This design was run with a modified .lib file in place of the original IHP SG13G2 PDK's. Gate delays, capacitances and power were changed (see the excerpt below), so these are not the results of the original IHP SG13G2. The PDK's .lef, .gds and wire RC files are unchanged.

`src/rtl/uart_rx_parity.sv`:
```
// UART receiver: start bit, DATA_WIDTH data bits LSB-first, even parity bit, stop bit.
// The serial line is synchronized, then sampled once at mid-bit for every bit of the
// frame. RxData/valid_rx update at the mid-parity sample and frame_err updates at the
// mid-stop sample. Both hold their values until the next frame reaches the same point.
module uart_rx_parity #(
  parameter int CLK_FREQ   = 50_000_000,
  parameter int BAUD_RATE  = 115_200,
  parameter int DATA_WIDTH = 8
) (
  input  logic                  clk,
  input  logic                  reset,
  input  logic                  TxD,
  output logic [DATA_WIDTH-1:0] RxData,
  output logic                  valid_rx,
  output logic                  frame_err,
  output logic                  busy
);

  localparam int CPB  = CLK_FREQ / BAUD_RATE;
  localparam int HALF = CPB / 2;
  localparam int CW   = $clog2(CPB + 1);
  localparam int IW   = (DATA_WIDTH > 1) ? $clog2(DATA_WIDTH) : 1;

  typedef enum logic [2:0] {IDLE, START, DATA, PARITY, STOP} state_t;

  state_t                  state_reg, state_next;
  logic                    sync1_reg, sync2_reg;
  logic [CW-1:0]           cnt_reg;
  logic [IW-1:0]           idx_reg;
  logic [DATA_WIDTH-1:0]   shift_reg;

  logic line;
  logic half_hit, bit_hit;
  logic sample_data, sample_parity, sample_stop;

  assign line     = sync2_reg;
  assign half_hit = (cnt_reg == CW'(HALF - 1));
  assign bit_hit  = (cnt_reg == CW'(CPB - 1));

  // Two-flop synchronizer. It resets to the idle level so that reset cannot fake a start edge.
  always_ff @(posedge clk) begin
    if (reset) begin
      sync1_reg <= 1'b1;
      sync2_reg <= 1'b1;
    end else begin
      sync1_reg <= TxD;
      sync2_reg <= sync1_reg;
    end
  end

  // State register
  always_ff @(posedge clk) begin
    if (reset) state_reg <= IDLE;
    else       state_reg <= state_next;
  end

  // Next-state logic. START either confirms the start bit at mid-bit or rejects it as a glitch.
  always_comb begin
    state_next = state_reg;
    case (state_reg)
      IDLE:    if (!line) state_next = START;
      START:   if (half_hit) state_next = line ? IDLE : DATA;
      DATA:    if (bit_hit && (idx_reg == IW'(DATA_WIDTH - 1))) state_next = PARITY;
      PARITY:  if (bit_hit) state_next = STOP;
      STOP:    if (bit_hit) state_next = IDLE;
      default: state_next = IDLE;
    endcase
  end

  // Output decode: busy flag and the mid-bit sample strobes for each phase
  always_comb begin
    busy          = (state_reg != IDLE);
    sample_data   = (state_reg == DATA)   && bit_hit;
    sample_parity = (state_reg == PARITY) && bit_hit;
    sample_stop   = (state_reg == STOP)   && bit_hit;
  end

  // Bit-period counter. It restarts on every state change and after every full bit period.
  always_ff @(posedge clk) begin
    if (reset)
      cnt_reg <= '0;
    else if (state_reg == IDLE || state_next != state_reg || bit_hit)
      cnt_reg <= '0;
    else
      cnt_reg <= cnt_reg + CW'(1);
  end

  // Data bit index. It is cleared while the start bit is qualified.
  always_ff @(posedge clk) begin
    if (reset)
      idx_reg <= '0;
    else if (state_reg == START)
      idx_reg <= '0;
    else if (sample_data)
      idx_reg <= idx_reg + IW'(1);
  end

  // Each mid-bit sample is placed at its LSB-first bit position.
  always_ff @(posedge clk) begin
    if (reset)
      shift_reg <= '0;
    else if (sample_data)
      shift_reg[idx_reg] <= line;
  end

  // Result registers: word and parity verdict at mid-parity, framing verdict at mid-stop
  always_ff @(posedge clk) begin
    if (reset) begin
      RxData    <= '0;
      valid_rx  <= 1'b0;
      frame_err <= 1'b0;
    end else begin
      if (sample_parity) begin
        RxData   <= shift_reg;
        valid_rx <= ~(^shift_reg ^ line);
      end
      if (sample_stop)
        frame_err <= ~line;
    end
  end

endmodule

```
`config.mk`:
```
export PLATFORM = ihp-sg13g2
export DESIGN_NAME = uart_rx_parity
export DESIGN_NICKNAME = d
export VERILOG_FILES = /design/src/rtl/uart_rx_parity.sv
export SDC_FILE = /design/constraint.sdc
export NUM_CORES = 1
export LEC_CHECK = 0
export ABC_AREA = 1
export BUFFER_PORTS_ARGS = -buffer_cell sg13g2_buf_2
export CAP_MARGIN = 20
export CORE_AREA = 18 18 99 142
export DETAILED_ROUTE_END_ITERATION = 10
export DIE_AREA = 0 0 117 160
export LIB_FILES = /design/modified/sg13g2_stdcell_typ_1p20V_25C.lib
export PLACE_DENSITY = 0.63
export SLEW_MARGIN = 20
export SYNTH_ARGS = -nofsm -noshare
export SYNTH_HDL_FRONTEND = slang
export SYNTH_SLANG_ARGS = --single-unit
```
`constraint.sdc`:
```
create_clock -name clk -period 2.2 [get_ports clk]
set_input_delay 0.22 -clock clk [delete_from_list [all_inputs] [get_ports clk]]
set_output_delay 0.22 -clock clk [all_outputs]
set_load 0.02 [all_outputs]
```
`ihp-sg13g2_excerpts/config.mk`:
```
# Some lines of ihp-sg13g2/config.mk
# A value set with ?= is a default, which the design's own settings replace.
export DONT_USE_CELLS += \
sg13g2_lgcp_1 \
sg13g2_sighold \
sg13g2_slgcp_1 \
sg13g2_dfrbp_2
export IO_PLACER_V ?= Metal2
export IO_PLACER_H ?= Metal3
export MIN_ROUTING_LAYER    ?= Metal2
export MAX_ROUTING_LAYER    ?= Metal5
```
`ihp-sg13g2_excerpts/tech.lef`:
```
# Some lines of ihp-sg13g2/lef/sg13g2_tech.lef
LAYER Metal2
  TYPE ROUTING ;
  DIRECTION VERTICAL ;
  PITCH 0.48 ;
  WIDTH 0.20 ;
END Metal2
LAYER Metal3
  TYPE ROUTING ;
  DIRECTION HORIZONTAL ;
  PITCH 0.42 ;
  WIDTH 0.20 ;
END Metal3
LAYER Metal4
  TYPE ROUTING ;
  DIRECTION VERTICAL ;
  PITCH 0.48 ;
  WIDTH 0.20 ;
END Metal4
LAYER Metal5
  TYPE ROUTING ;
  DIRECTION HORIZONTAL ;
  PITCH 0.42 ;
  WIDTH 0.20 ;
END Metal5
# Some lines of ihp-sg13g2/lef/sg13g2_stdcell.lef
SITE CoreSite
  CLASS CORE ;
  SIZE 0.48 BY 3.78 ;
END CoreSite
```
`ihp-sg13g2_excerpts/setRC.tcl`:
```
# Some lines of ihp-sg13g2/setRC.tcl
# kohm/um and pF/um, for estimates until the routed wires are extracted.
set_layer_rc -layer Metal2 -resistance 2.53519E-03 -capacitance 1.69121E-04
set_layer_rc -layer Metal3 -resistance 1.54329E-03 -capacitance 1.82832E-04
set_layer_rc -layer Metal4 -resistance 6.31424E-04 -capacitance 1.66454E-04
set_layer_rc -layer Metal5 -resistance 6.84051E-04 -capacitance 8.57431E-05
set_wire_rc -signal -resistance 2.07259E-03 -capacitance 1.73072E-04
set_wire_rc -clock -resistance 2.48603E-03 -capacitance 1.44812E-04
```
`ihp-sg13g2_excerpts/modified/cells.lib`:
```
/* Modified .lib (not the original IHP SG13G2 values) */
/* An excerpt, not the whole library; the values are the modified ones that the flow read. Cells:
   for some kinds of gate, the type with the most total area after synthesis of the first run. It
   also covers part of the worst setup path after layout of the first run. Delay tables are given
   for some arcs of that path, cut to the rows and columns near its slews and loads. The other
   tables are samples, cut to their first index points. Other cells, attributes and tables are
   omitted. */
/* /design/modified/sg13g2_stdcell_typ_1p20V_25C.lib (modified) */
library (sg13g2_stdcell_typ_1p20V_25C) {
  delay_model : table_lookup;
  capacitive_load_unit (1,pf);
  leakage_power_unit : "1pW";
  time_unit : "1ns";
  voltage_unit : "1V";
  input_threshold_pct_fall : 50;
  input_threshold_pct_rise : 50;
  nom_voltage : 1.2;
  output_threshold_pct_fall : 50;
  output_threshold_pct_rise : 50;
  slew_lower_threshold_pct_fall : 20;
  slew_lower_threshold_pct_rise : 20;
  slew_upper_threshold_pct_fall : 80;
  slew_upper_threshold_pct_rise : 80;
  power_lut_template (POWER_7x7ds1) {
    variable_1 : input_transition_time;
    variable_2 : total_output_net_capacitance;
  }
  lu_table_template (TIMING_DELAY_7x7ds1) {
    variable_1 : input_net_transition;
    variable_2 : total_output_net_capacitance;
  }
  power_lut_template (passive_POWER_7x1ds1) {
    variable_1 : input_transition_time;
  }
  cell (sg13g2_a21oi_1) {
    area : 9.072;
    cell_leakage_power : 131.649;
    pin (Y) {
      direction : "output";
      function : "!((A1*A2)+B1)";
      max_capacitance : 0.3;
      timing () {
        related_pin : "A2";
        timing_sense : negative_unate;
        timing_type : combinational;
        cell_rise (TIMING_DELAY_7x7ds1) {
          index_1 ("0.0186, 0.0966, 0.174");
          index_2 ("0.001, 0.0234");
          values ( \
            "0.0560444, 0.19018", \
            "0.084787, 0.22403", \
            "0.102139, 0.252426" \
          );
        }
      }
      internal_power () {
        related_pin : "B1";
        rise_power (POWER_7x7ds1) {
          index_1 ("0.0186, 0.0966");
          index_2 ("0.001, 0.0234");
          values ( \
            "0.00326307, 0.00391413", \
            "0.00317658, 0.00355201" \
          );
        }
      }
    }
    pin (A1) {
      direction : "input";
      capacitance : 0.00274267;
    }
    pin (A2) {
      direction : "input";
      capacitance : 0.00277504;
    }
    pin (B1) {
      direction : "input";
      capacitance : 0.00261924;
    }
  }
  cell (sg13g2_buf_1) {
    area : 7.2576;
    pin (X) {
      direction : "output";
      function : "A";
      max_capacitance : 0.3;
      timing () {
        related_pin : "A";
        timing_sense : positive_unate;
        timing_type : combinational;
        cell_fall (TIMING_DELAY_7x7ds1) {
          index_1 ("0.0966, 0.174, 0.3294");
          index_2 ("0.001, 0.0234, 0.039, 0.0648");
          values ( \
            "0.122238, 0.203254, 0.253232, 0.335371", \
            "0.150752, 0.233754, 0.283886, 0.366244", \
            "0.189797, 0.278262, 0.328259, 0.410709" \
          );
        }
      }
    }
    pin (A) {
      direction : "input";
      capacitance : 0.00153911;
    }
  }
  cell (sg13g2_buf_4) {
    area : 14.5152;
    cell_leakage_power : 425.066;
    pin (X) {
      direction : "output";
      function : "A";
      max_capacitance : 1.2;
    }
    pin (A) {
      direction : "input";
      capacitance : 0.00251746;
    }
  }
  cell (sg13g2_dfrbpq_1) {
    area : 48.9888;
    cell_leakage_power : 648.355;
    pin (Q) {
      direction : "output";
      function : "IQ";
      max_capacitance : 0.3;
      timing () {
        related_pin : "CLK";
        timing_sense : non_unate;
        timing_type : rising_edge;
        cell_rise (TIMING_DELAY_7x7ds1) {
          index_1 ("0.0186, 0.0966");
          index_2 ("0.001, 0.0234");
          values ( \
            "0.193827, 0.274729", \
            "0.240415, 0.32203" \
          );
        }
      }
    }
    pin (CLK) {
      direction : "input";
      capacitance : 0.00204956;
      internal_power () {
        rise_power (passive_POWER_7x1ds1) {
          index_1 ("0.0186, 0.0966, 0.174");
          values ( \
            "0.0138085, 0.0133256, 0.0133586" \
          );
        }
      }
    }
    pin (D) {
      direction : "input";
      capacitance : 0.00105052;
    }
    pin (RESET_B) {
      direction : "input";
      capacitance : 0.00376413;
    }
    ff (IQ,IQN) {
      clear : "RESET_B'";
      clocked_on : "CLK";
      next_state : "D";
    }
  }
  cell (sg13g2_inv_1) {
    area : 5.4432;
    cell_leakage_power : 87.5744;
    pin (Y) {
      direction : "output";
      function : "!(A)";
      max_capacitance : 0.3;
      internal_power () {
        related_pin : "A";
        rise_power (POWER_7x7ds1) {
          index_1 ("0.0186, 0.0966");
          index_2 ("0.001, 0.0234");
          values ( \
            "0.00177649, 0.00228446", \
            "0.00177597, 0.00200169" \
          );
        }
      }
    }
    pin (A) {
      direction : "input";
      capacitance : 0.00275275;
    }
  }
  cell (sg13g2_inv_2) {
    area : 7.2576;
    pin (Y) {
      direction : "output";
      function : "!(A)";
      max_capacitance : 0.6;
      timing () {
        related_pin : "A";
        timing_sense : negative_unate;
        timing_type : combinational;
        cell_fall (TIMING_DELAY_7x7ds1) {
          index_1 ("0.0966, 0.174, 0.3294");
          index_2 ("0.001, 0.0468");
          values ( \
            "0.058513, 0.200496", \
            "0.0734654, 0.258535", \
            "0.0922251, 0.345208" \
          );
        }
      }
    }
    pin (A) {
      direction : "input";
      capacitance : 0.00544788;
    }
  }
  cell (sg13g2_nand2_2) {
    area : 10.8864;
    pin (Y) {
      direction : "output";
      function : "!(A*B)";
      max_capacitance : 0.6;
      timing () {
        related_pin : "A";
        timing_sense : negative_unate;
        timing_type : combinational;
        cell_fall (TIMING_DELAY_7x7ds1) {
          index_1 ("0.0186, 0.0966, 0.174");
          index_2 ("0.001, 0.0468");
          values ( \
            "0.0538525, 0.249265", \
            "0.0944085, 0.329577", \
            "0.117291, 0.399335" \
          );
        }
      }
    }
    pin (A) {
      direction : "input";
      capacitance : 0.00424963;
    }
    pin (B) {
      direction : "input";
      capacitance : 0.00434198;
    }
  }
  cell (sg13g2_nand3_1) {
    area : 9.072;
    cell_leakage_power : 169.139;
    pin (Y) {
      direction : "output";
      function : "!(A*B*C)";
      max_capacitance : 0.3;
    }
    pin (A) {
      direction : "input";
      capacitance : 0.00218863;
    }
    pin (B) {
      direction : "input";
      capacitance : 0.00228721;
    }
    pin (C) {
      direction : "input";
      capacitance : 0.00226417;
    }
  }
  cell (sg13g2_nor2_1) {
    area : 7.2576;
    cell_leakage_power : 126.044;
    pin (Y) {
      direction : "output";
      function : "!(A+B)";
      max_capacitance : 0.3;
    }
    pin (A) {
      direction : "input";
      capacitance : 0.00249336;
    }
    pin (B) {
      direction : "input";
      capacitance : 0.00239363;
    }
  }
  cell (sg13g2_nor2_2) {
    area : 10.8864;
    pin (Y) {
      direction : "output";
      function : "!(A+B)";
      max_capacitance : 0.3;
      timing () {
        related_pin : "B";
        timing_sense : negative_unate;
        timing_type : combinational;
        cell_rise (TIMING_DELAY_7x7ds1) {
          index_1 ("0.0186, 0.0966");
          index_2 ("0.001, 0.0234");
          values ( \
            "0.0615006, 0.196648", \
            "0.102138, 0.263819" \
          );
        }
      }
    }
    pin (A) {
      direction : "input";
      capacitance : 0.00475872;
    }
    pin (B) {
      direction : "input";
      capacitance : 0.00459554;
    }
  }
  cell (sg13g2_o21ai_1) {
    area : 9.072;
    cell_leakage_power : 119.042;
    pin (Y) {
      direction : "output";
      function : "!((A1+A2)*B1)";
      max_capacitance : 0.3;
      timing () {
        related_pin : "A1";
        timing_sense : negative_unate;
        timing_type : combinational;
        cell_rise (TIMING_DELAY_7x7ds1) {
          index_1 ("0.0186, 0.0966, 0.174");
          index_2 ("0.001, 0.0234, 0.039");
          values ( \
            "0.0848887, 0.284006, 0.42035", \
            "0.121092, 0.325161, 0.461863", \
            "0.144633, 0.360382, 0.497585" \
          );
        }
      }
    }
    pin (A1) {
      direction : "input";
      capacitance : 0.0023938;
    }
    pin (A2) {
      direction : "input";
      capacitance : 0.00237183;
    }
    pin (B1) {
      direction : "input";
      capacitance : 0.00227884;
    }
  }
  cell (sg13g2_tiehi) {
    area : 7.2576;
    cell_leakage_power : 114.971;
    pin (L_HI) {
      direction : "output";
      function : "1";
    }
  }
  cell (sg13g2_xnor2_1) {
    area : 14.5152;
    cell_leakage_power : 290.203;
    pin (Y) {
      direction : "output";
      function : "!(A^B)";
      max_capacitance : 0.3;
      timing () {
        related_pin : "A";
        timing_sense : non_unate;
        timing_type : combinational;
        cell_rise (TIMING_DELAY_7x7ds1) {
          index_1 ("0.0186, 0.0966, 0.174");
          index_2 ("0.001, 0.0234, 0.039");
          values ( \
            "0.102265, 0.35046, 0.519532", \
            "0.154043, 0.410936, 0.580693", \
            "0.186209, 0.46317, 0.634393" \
          );
        }
      }
    }
    pin (A) {
      direction : "input";
      capacitance : 0.00494718;
    }
    pin (B) {
      direction : "input";
      capacitance : 0.00447771;
    }
  }
}
```
(results with the modified .lib)
Cells and area after synthesis of the first run, for the excerpt's cell types
cells by type
  library cell      count  area of all instances (um^2)
  dfrbpq_1          35     1714.6
  a21oi_1           38     344.7
  inv_1             42     228.6
  o21ai_1           23     208.7
  nand3_1           16     145.2
  nor2_1            15     108.9
  xnor2_1           5      72.6
  nor2_2            6      65.3
  nand2_2           4      43.5
  buf_4             2      29.0
  inv_2             4      29.0
  buf_1             3      21.8
  tiehi             1      7.3
  other types (10)  35     326.6
  all cells         229    3345.8

Slew, load and delay along the final worst setup path of the first run
Loads are pin plus wire capacitance. Wire resistance can move a delay away from a plain table lookup.

start of the path
  path type = register -> register
  launch clock arrival = 0.3117 ns

arc by arc
  library cell  pins      transitions   input wire delay (ns)  input slew (ns)  load capacitance (pF)  arc delay (ns)  output arrival (ns)
  dfrbpq_1      CLK to Q  rise to rise  0.0000                 0.0575           0.0214                 0.2907          0.6025
  inv_2         A to Y    rise to fall  0.0002                 0.1163           0.0083                 0.0866          0.6892
  nor2_2        B to Y    fall to rise  0.0001                 0.0579           0.0043                 0.1039          0.7932
  inv_1         A to Y    rise to fall  0.0000                 0.0840           0.0050                 0.0850          0.8782
  nor2_2        A to Y    fall to rise  0.0000                 0.0563           0.0050                 0.1255          1.0037
  buf_1         A to X    rise to rise  0.0000                 0.1188           0.0165                 0.1929          1.1966
  nand2_2       A to Y    rise to fall  0.0001                 0.1092           0.0118                 0.1552          1.3520
  inv_2         A to Y    fall to rise  0.0001                 0.1155           0.0125                 0.1034          1.4555
  nand2_2       A to Y    rise to fall  0.0001                 0.0815           0.0113                 0.1375          1.5932
  buf_1         A to X    fall to fall  0.0002                 0.1055           0.0277                 0.2204          1.8138
  buf_1         A to X    fall to fall  0.0004                 0.1319           0.0148                 0.1858          2.0000
  a21oi_1       A2 to Y   fall to rise  0.0002                 0.0807           0.0033                 0.0930          2.0932

end of the path
  arrival time = 2.0932 ns
  required time = 2.3537 ns
  slack = 0.2605 ns

(results with the modified .lib)
==> metrics.yaml, run 1 <==
synthesis:
  yosys.area_share.simple: 0.178
  synthCells: 229
  netlist.area_leader.share: 0.512
  synth_compound_area_frac: 0.178
  synth.most_common_cell: "inv_1"
  synth_cell_type_count: 23
  yosysWarnings: 1
  synth-main-ff-cell: "dfrbpq_1"
  syn_area_per_cell_sq_um: 14.6
  synth_comb_area_leader: "simple AND/OR/NAND/NOR gates"
  synth.area.top_cells: "dfrbpq_1, a21oi_1, inv_1, o21ai_1, nand3_1"
  synth_mux_area_frac: 0
  synth_commonest_cells: "inv_1, a21oi_1, dfrbpq_1"
  synth-xor-area-share: 0.0304
  ys_seq_area_frac: 0.512
  ys_seq_elements: 35
  yosys.area.top_type: "dfrbpq_1"
  syn-cell-area_sq_mm: 0.00335
setup_path:
  r2r-start: "cnt_reg[7]"
  cp.required_ps: 2350
  start_kind: "flip-flop"
  cp_data_arrival_time_ps: 2090
  cp_max_fo: 8
  rrSetupSlack_ps: 260
  worstSetupEndpointType: "flip-flop"
  path_class: "reg -> reg"
  crit_start: "cnt_reg[7]"
floorplan:
  io_pins: 14
  dieArea_sq_mm: 0.0187
  die-height_um: 160
  num_tap_cells: 0
  initial_utilization: 0.343
  die_x_um: 117
  coreArea_sq_mm: 0.00975
  fp-row-count: 32
cells_and_area:
  largest_reg_flops: 9
  drive_above_1_share: 0.172
  syn2layout_area_growth_pct: 18.9
  antennaDiodeCount: 0
  layout.cells.non_filler: 302
  post-route-cell-area_sq_mm: 0.00398
  nNetsFinal: 302
power:
  combPwrFrac: 0.018
  leakage_nw: 703
  internal_power_mw: 1.31
  p_seq_frac: 0.737
  power_density_mw_per_mm2: 366
  p_switching_mw: 0.144
  sw_frac_of_total: 0.0989
  max-vdd-ir-drop_mv: 4.67
  p_clk_frac: 0.245
cts:
  cts_tree: "built"
  htreeDepth: 3
  clk_pin_slew_ps: 60
  clk_path_buf_depth: 2
  cts_buffers: 9
  clock_latency_ps: 310
  hold_buffers: 0
  cts_root_buf: "buf_4"
  cts_sinks: 35
sta:
  tightest_slew_ps: 443
  timing.final.crit_share: 0.882
  setup_violations: 0
  drv_fanout: 0
  slew_viol_final: 0
  fin_crit_ps: 1940
  fin_worst_skew_ps: 7.48
  relSlewSlack: 0.823
  worst_slack_ps: 260
  setup_tns_ps: 0
  max_freq_ghz: 0.516
  hold-worst-slack_ps: 96.2
  hold_viol_final: 0
grt:
  antenna_found_initial: 0
  grt_use_metal4: 0
  overflow: 0
  grt_max_degree: 9
  track_usage: 0.0397
  top_usage_layer: "Metal2"
  grt_pass1_vias: 1432
  grt_pass1_wl_mm: 8.22
  grt_use_metal2: 0.115
  grt_use_metal3: 0.0522
place:
  placedCellCount: 280
  port_buffers: 13
  placedInstanceArea_sq_mm: 0.00372
  dp_hpwl_mm: 3.83
  routabilityCongestion: 0.447
  dpl_worst_slack_ps: 198
min_path:
  hold_class: "in -> reg"
  hold_start: "reset"
route:
  drt-wirelength-per-cell_um: 16.5
  vias: 1507
  vias_per_cell: 4.99
  totalWireLength_mm: 4.99
  drtIter0Drc: 50
  drtPass1Iterations: 4
  drcViolationCount: 0
  drtAntennaViolNets: 0
run:
  maxCapViolCount: 0
run_status:
  status: "finished clean"
## critical path, stage by stage (launching register included)
cell and delay [ps]:
dfrbpq_1 290, inv_2 90, nor2_2 100, inv_1 80, nor2_2 130, buf_1 190
nand2_2 160, inv_2 100, nand2_2 140, buf_1 220, buf_1 190, a21oi_1 90
## through the flow
| step | util | total power, mW |
|---|---|---|
| floorplan | - | 1.11 |
| global placement | 0.382 | 1.11 |
| detailed placement | 0.382 | 1.11 |
| CTS | 0.400 | 1.46 |
| global route | 0.408 | 1.49 |
| finish | 0.408 | 1.45 |
## power groups by stage
| stage | clock (mW) | sequential [mW] | combinational, mW |
|---|---|---|---|
| 2_1_floorplan | 0 | 1.09 | 0.0193 |
| 3_3_place_gp | 0 | 1.09 | 0.0258 |
| 3_5_place_dp | 0 | 1.09 | 0.0259 |
| 4_1_cts | 0.368 | 1.07 | 0.0260 |
| 5_1_grt | 0.393 | 1.07 | 0.0313 |
| 6_report | 0.356 | 1.07 | 0.0268 |
## timing repair
item                                    in CTS  in global routing
setup buffers                                0                  8
resized for setup                            0                  5
endpoints found under the setup margin       0                 24
## final cells by class
| class | count | area [sq um] |
|---|---|---|
| clock buffers | 14 | 176 |
| fillers | 632 | 5780 |
| flip-flops and latches | 35 | 1710 |
| tie cells | 35 | 254 |
| multi-input cells | 140 | 1310 |
| repair buffers | 30 | 243 |
| inverters | 48 | 281 |
## routing by layer
metal   wire (um)  vias to the layer above  part of all wire
Metal3       1860                       16              0.37
Metal1          -                      872                 -
Metal2       3040                      619              0.61
Metal5          0                        -                 0
Metal4         81                        0             0.016
## kinds of logic (layout without fill, tap and decap cells)
logic type             Yosys count  count (layout)
AO/OA/AOI/OAI                   64              64
XOR/XNOR                         7               7
buffers and inverters           53              92
flip-flops                      35              35
other                            1              35
AND/OR/NAND/NOR                 69              69
## path summary, 6_finish.rpt
check                               endpoint  cells past startpoint
worst min register to register     RxData[7]                      2
worst max-delay path               RxData[3]                     11
worst min-delay path            state_reg[1]                      2
worst max register to register     RxData[3]                     11
## layout by cell type, fill, tap and decap left out, drive strengths merged
| cell | netlist | routed |
|---|---|---|
| buf | 5 | 44 |
| nor2 | 21 | 21 |
| nor3 | 5 | 5 |
| a21o | 1 | 1 |
| nor2b | 1 | 1 |
| nand2b | 4 | 4 |
| inv | 48 | 48 |
| tiehi | 1 | 35 |
| nand3 | 16 | 16 |
| a21oi | 40 | 40 |
| o21ai | 23 | 23 |
| xor2 | 2 | 2 |
| nand4 | 1 | 1 |
| nand2 | 21 | 21 |
| dfrbpq | 35 | 35 |
| xnor2 | 5 | 5 |
Power figures use the tool's default switching activity.
==> run 2, diff against run 1 <==
--- a/config.mk
+++ b/config.mk
@@ -9,6 +9,7 @@
 export BUFFER_PORTS_ARGS = -buffer_cell sg13g2_buf_2
 export CAP_MARGIN = 20
 export CORE_AREA = 18 18 99 142
+export CTS_BUF_LIST = sg13g2_buf_2
 export DETAILED_ROUTE_END_ITERATION = 10
 export DIE_AREA = 0 0 117 160
 export LIB_FILES = /design/modified/sg13g2_stdcell_typ_1p20V_25C.lib
(results with the modified .lib)
==> run 2 against run 1 <==
  * Via count increased by 1.4%
  * Core utilization down 0.26 points
  * Largest power group unchanged
  * Sequential power hardly changed
==> metrics.yaml, run 2 (synthesis gave the netlist of run 1 again) <==
run_status:
  status: "finished clean"  # unchanged
cts:
  cts_tree: "built"  # unchanged
  cts_sinks: 35  # unchanged
  cts_buffers: 9  # unchanged
  htreeDepth: 3  # unchanged
  cts_root_buf: "buf_2"  # was buf_4
  clk_path_buf_depth: 2  # unchanged
  clock_latency_ps: 340  # was 310 ps
  clk_pin_slew_ps: 80  # was 60 ps
setup_path:
  rrSetupSlack_ps: 300  # was 260 ps
  r2r-start: "cnt_reg[7]"  # unchanged
  cp_max_fo: 8  # unchanged
  crit_start: "cnt_reg[7]"  # unchanged
  cp.required_ps: 2380  # was 2350 ps
  worstSetupEndpointType: "flip-flop"  # unchanged
  cp_data_arrival_time_ps: 2070  # was 2090 ps
  path_class: "reg -> reg"  # unchanged
  start_kind: "flip-flop"  # unchanged
sta:
  fin_worst_skew_ps: 9.09  # was 7.48 ps
  rsz0062_at_grt: "false"
  tightest_slew_ps: 433  # was 443 ps
  slew_viol_final: 0  # unchanged
  fin_crit_ps: 1900  # was 1940 ps
  relSlewSlack: 0.827  # was 0.823
  timing.final.crit_share: 0.862  # was 0.882
  setup_violations: 0  # unchanged
  setup_tns_ps: 0  # unchanged
  hold_viol_final: 0  # unchanged
  max_freq_ghz: 0.527  # was 0.516 GHz
  drv_fanout: 0  # unchanged
route:
  metal2_length_mm: 3.06  # was 3.04 mm
  vias: 1528  # was 1507
  totalWireLength_mm: 5.04  # was 4.99 mm
  drtAntennaViolNets: 0  # unchanged
  drtIter0Drc: 75  # was 50
  wl_metal4_um: 130  # was 81 um
  vias_per_cell: 5.01  # was 4.99
  wl_metal3_mm: 1.82  # was 1.86 mm
  drtPass1Iterations: 4  # unchanged
  drcViolationCount: 0  # unchanged
  drt-wirelength-per-cell_um: 16.5  # about the same
cells_and_area:
  antennaDiodeCount: 0  # unchanged
  nNetsFinal: 305  # was 302
  drive_above_1_share: 0.174  # was 0.172
  syn2layout_area_growth_pct: 18.1  # was 18.9%
  layout.cells.non_filler: 305  # was 302
  final_common_cell: "inv_1"  # unchanged
  fin_util: 0.405  # was 0.408
  regArea_sq_mm: 0.00171  # unchanged
  largest_reg_flops: 9  # unchanged
  multi_input_area_sq_mm: 0.00131  # unchanged
  fillers: 635  # was 632
  final_cell_mix: "inv_1, a21oi_1, dfrbpq_1, tiehi, buf_2"  # was inv_1, a21oi_1, dfrbpq_1, tiehi, o21ai_1
floorplan:
  dieArea_sq_mm: 0.0187  # unchanged
  num_tap_cells: 0  # unchanged
  coreArea_sq_mm: 0.00975  # unchanged
  fp-row-count: 32  # unchanged
  die-height_um: 160  # unchanged
  die_x_um: 117  # unchanged
  initial_utilization: 0.343  # unchanged
  io_pins: 14  # unchanged
place:
  routabilityCongestion: 0.447  # unchanged
  placedCellCount: 280  # unchanged
  dp_hpwl_mm: 3.83  # unchanged
  port_buffers: 13  # unchanged
min_path:
  hold_class: "in -> reg"  # unchanged
  hold_start: "reset"  # unchanged
grt:
  grt_max_degree: 9  # unchanged
  track_usage: 0.0402  # was 0.0397
  grt_pass1_wl_mm: 8.24  # was 8.22 mm
  overflow: 0  # unchanged
  antenna_found_initial: 0  # unchanged
  grt_pass1_vias: 1431  # was 1432
power:
  leakage_nw: 704  # was 703 nW
  power_density_mw_per_mm2: 344  # was 366 mW/mm^2
  max-vdd-ir-drop_mv: 2.31  # was 4.67 mV
run:
  maxCapViolCount: 0  # unchanged
## run 2: changes by cell type in the layout (fill, tap and decap cells not counted)
| cell | before | now |
|---|---|---|
| buf_1 | 16 | 18 |
| buf_2 | 19 | 29 |
| buf_4 | 9 | 0 |
## run 2: through the flow
step | cell area (sq um) | setup WS [ps] | total power, mW | hold slack, ps
3_5_place_dp | 3720 | 198 | 1.11 | 352
6_report | 3950 | 304 | 1.36 | 65.1
4_1_cts | 3850 | 151 | 1.37 | 31.7
3_3_place_gp | 3720 | 211 | 1.11 | 348
2_1_floorplan | 3590 | 462 | 1.11 | 357
5_1_grt | 3950 | 6.75 | 1.40 | 17.6
## run 2: power breakdown
part	total (mW)	internal, mW	switching, mW
logic	0.0267	0.00860	0.0181
registers	1.07	1.06	0.00182
clock network	0.266	0.148	0.117
## run 2: worst paths after layout
path,depth (start not counted),to
setup / recovery,11,RxData[3]
hold / removal,2,state_reg[1]
setup reg to reg,11,RxData[3]
hold reg to reg,2,RxData[7]
## run 2: cell type report
| type | count | share of cell area |
|---|---|---|
| flip-flops and latches | 35 | 0.434 |
| multi-input cells | 140 | 0.331 |
| inverters | 48 | 0.0712 |
| repair buffers | 33 | 0.0675 |
| tie cells | 35 | 0.0643 |
| clock buffers | 14 | 0.0321 |
## run 2: repair_timing
item | 4_1_cts | 5_1_grt
setup buffers | 0 | 11
endpoints found under the setup margin | 0 | 24
hold buffers | 0 | 0
gates resized for setup | 0 | 6
## run 2: worst max-delay path: stages, from the launching register on
cell and delay [ps]:
dfrbpq_1 300, inv_2 90, nor2_2 100, inv_1 80
nor2_2 130, buf_1 190, nand2_2 160, inv_2 100
nand2_2 140, buf_2 190, buf_1 160, a21oi_1 90
## run 2: layer usage
metal   GRT usage  up-vias  part of all wire
Metal1          -      874                 -
Metal2      0.119      623              0.61
Metal3     0.0510       28              0.36
Metal4          0        3             0.026
Metal5          0        -            0.0058
==> run 3, diff against run 2 <==
--- a/config.mk
+++ b/config.mk
@@ -8,12 +8,15 @@
 export ABC_AREA = 1
 export BUFFER_PORTS_ARGS = -buffer_cell sg13g2_buf_2
 export CAP_MARGIN = 20
-export CORE_AREA = 18 18 99 142
+export CELL_PAD_IN_SITES_DETAIL_PLACEMENT = 1
+export CELL_PAD_IN_SITES_GLOBAL_PLACEMENT = 1
+export CORE_AREA = 18 18 100 144
 export CTS_BUF_LIST = sg13g2_buf_2
 export DETAILED_ROUTE_END_ITERATION = 10
-export DIE_AREA = 0 0 117 160
+export DIE_AREA = 0 0 118 162
+export GPL_TIMING_DRIVEN = 0
 export LIB_FILES = /design/modified/sg13g2_stdcell_typ_1p20V_25C.lib
-export PLACE_DENSITY = 0.63
+export PLACE_DENSITY = 0.73
 export SLEW_MARGIN = 20
 export SYNTH_ARGS = -nofsm -noshare
 export SYNTH_HDL_FRONTEND = slang
(results with the modified .lib)
==> run 3 against run 2 <==
  * Die area grew 2.1%
  * Total power grew 1.1%
  * First-iteration DRC count grew 52%
  * Via count rose by 6.9%
  * Clock skew increased by 11 ps
  * Sequential share of layout area down 1.6 points
  * Clock-buffer cell count unchanged
  * Combinational power rose by 11%
  * Cell area grew 4.2%
  * Maximum frequency decreased by 9.2%
  * Highest routed layer is now Metal4
  * Sequential cell count did not move
  * Non-clock buffer count grew 14
==> metrics.yaml, run 3 (synthesis gave the netlist of run 1 again) <==
cts:
  clock_latency_ps: 350  # was 340 ps
  clk_pin_slew_ps: 80  # about the same
  hold_buffers: 0  # unchanged
  clk_path_buf_depth: 2  # unchanged
  cts_buffers: 9  # unchanged
  cts_tree: "built"  # unchanged
  htreeDepth: 3  # unchanged
  cts_root_buf: "buf_2"  # unchanged
  cts_sinks: 35  # unchanged
sta:
  setup_tns_ps: 0  # unchanged
  fin_worst_skew_ps: 19.7  # was 9.09 ps
  slew_viol_final: 0  # unchanged
  relSlewSlack: 0.810  # was 0.827
  hold_viol_final: 0  # unchanged
  tightest_slew_ps: 477  # was 433 ps
  max_freq_ghz: 0.479  # was 0.527 GHz
  setup_violations: 0  # unchanged
  fin_crit_ps: 2090  # was 1900 ps
  drv_fanout: 0  # unchanged
  rsz0062_at_grt: "true"  # was false
  worst_slack_ps: 111  # was 304 ps
  hold-worst-slack_ps: 118  # was 65.1 ps
  timing.final.crit_share: 0.950  # was 0.862
power:
  internal_power_mw: 1.22  # about the same
  leakage_nw: 679  # was 704 nW
  p_seq_frac: 0.774  # was 0.785
  combPwrFrac: 0.022  # was 0.020
  max-vdd-ir-drop_mv: 2.48  # was 2.31 mV
  power_mw: 1.37  # was 1.36 mW
  p_clk_frac: 0.204  # was 0.196
  p_switching_mw: 0.153  # was 0.137 mW
  sw_frac_of_total: 0.112  # was 0.101
  power_density_mw_per_mm2: 334  # was 344 mW/mm^2
route:
  drt-wirelength-per-cell_um: 19.3  # was 16.5 um
  drtAntennaViolNets: 0  # unchanged
  wl_metal4_um: 221  # was 130 um
  vias: 1634  # was 1528
  drtIter0Drc: 114  # was 75
  vias_per_cell: 5.12  # was 5.01
  metal2_length_mm: 3.88  # was 3.06 mm
  drtPass1Iterations: 4  # unchanged
  wl_metal3_mm: 2.05  # was 1.82 mm
  drcViolationCount: 0  # unchanged
  totalWireLength_mm: 6.15  # was 5.04 mm
floorplan:
  initial_utilization: 0.329  # was 0.343
  die-height_um: 162  # was 160 um
  coreArea_sq_mm: 0.0102  # was 0.00975 sq mm
  fp-row-count: 33  # was 32
  io_pins: 14  # unchanged
  die_x_um: 118  # was 117 um
  dieArea_sq_mm: 0.0191  # was 0.0187 sq mm
  num_tap_cells: 0  # unchanged
grt:
  overflow: 0  # unchanged
  grt_pass1_vias: 1605  # was 1431
  grt_pass1_wl_mm: 9.68  # was 8.24 mm
  antenna_found_initial: 0  # unchanged
  grt_max_degree: 9  # unchanged
  track_usage: 0.0465  # was 0.0402
cells_and_area:
  final_common_cell: "inv_1"  # unchanged
  nNetsFinal: 319  # was 305
  syn2layout_area_growth_pct: 23.0  # was 18.1%
  drive_above_1_share: 0.204  # was 0.174
  largest_reg_flops: 9  # unchanged
  fin_util: 0.404  # was 0.405
  final_cell_mix: "inv_1, tiehi, dfrbpq_1, a21oi_1, buf_2"  # was inv_1, a21oi_1, dfrbpq_1, tiehi, buf_2
  antennaDiodeCount: 0  # unchanged
place:
  dpl_worst_slack_ps: -170  # was 198 ps
  port_buffers: 12  # was 13
  routabilityCongestion: 0.443  # was 0.447
  dp_hpwl_mm: 4.37  # was 3.83 mm
run:
  maxCapViolCount: 0  # unchanged
setup_path:
  path_cells: "nand2b_2, nor2_2, buf_2, nand3_1, buf_4, nor2b_2, a21oi_2, a21oi_2, inv_4, a21oi_1"  # was inv_2, nor2_2, inv_1, nor2_2, buf_1, nand2_2, inv_2, nand2_2, buf_2, buf_1, a21oi_1
  path_class: "reg -> reg"  # unchanged
  worstSetupEndpointType: "flip-flop"  # unchanged
  cp_slowest_cell: "dfrbpq_1"  # unchanged
  critPathMostFrequentCell: "a21oi_2"
  cp_data_arrival_time_ps: 2290  # was 2070 ps
  slowest_delay_ps: 270  # was 300 ps
  cp.required_ps: 2400  # was 2380 ps
  cp_max_fo: 8  # unchanged
  start_kind: "flip-flop"  # unchanged
min_path:
  hold_class: "in -> reg"  # unchanged
run_status:
  status: "finished clean"  # unchanged
## run 3: cell count changes in the layout (fill, tap and decap cells not counted)
cell	before	now
buf_2	29	30
inv_4	2	3
a21oi_2	2	8
inv_1	41	42
a21oi_1	38	32
inv_2	5	3
buf_1	18	28
dfrbpq_2	0	3
buf_4	0	3
dfrbpq_1	35	32
## run 3: final timing paths
path                   start  depth (start not counted)          to  slack [ps]
setup / recovery  cnt_reg[1]                         10  cnt_reg[6]         110
setup reg to reg  cnt_reg[1]                         10  cnt_reg[6]         110
hold reg to reg    RxData[6]                          2   RxData[6]         370
hold / removal           TxD                          2   sync1_reg         120
## run 3: repair_timing
action / CTS / global route
gates cloned: 0 / 0
setup buffers: 6 / 19
pin swaps: 2 / 5
setup endpoints to repair: 7 / 24
resized for setup: 3 / 15
## run 3: power by group through the flow
stage / clock [mW] / combinational (mW) / sequential (mW)
2_1_floorplan: 0 / 0.0193 / 1.09
3_3_place_gp: 0 / 0.0259 / 1.09
3_5_place_dp: 0 / 0.0274 / 1.09
4_1_cts: 0.296 / 0.0275 / 1.06
5_1_grt: 0.322 / 0.0344 / 1.06
6_report: 0.281 / 0.0296 / 1.06
## run 3: metal layers
metal | global-route usage | share of wire | vias up
Metal5 | 0 | 0 | -
Metal3 | 0.0565 | 0.33 | 25
Metal2 | 0.141 | 0.63 | 706
Metal1 | - | - | 903
Metal4 | 0 | 0.036 | 0
## run 3: area by class of cell
class / count / area (sq um)
sequential: 35 / 1720
fill: 767 / 6060
inverter: 48 / 283
multi-input combinational: 140 / 1340
tie: 35 / 254
buffer: 5 / 50.8
clock buffer: 14 / 127
timing repair buffer: 42 / 341
## run 3: worst max-delay path: cells and delay by family (launching register included)
family                 cells  cell delay, ps
DFF                        1             270
buffers and inverters      3             520
and+or+nand+nor            4             800
AOI/OAI and AO/OA          3             340
## run 3: through the flow
| stage | instances | area (sq um) |
|---|---|---|
| 2_1_floorplan | 263 | 3590 |
| 3_3_place_gp | 275 | 3700 |
| 3_5_place_dp | 280 | 3740 |
| 4_1_cts | 300 | 3920 |
| 5_1_grt | 319 | 4120 |
| 6_report | 319 | 4120 |
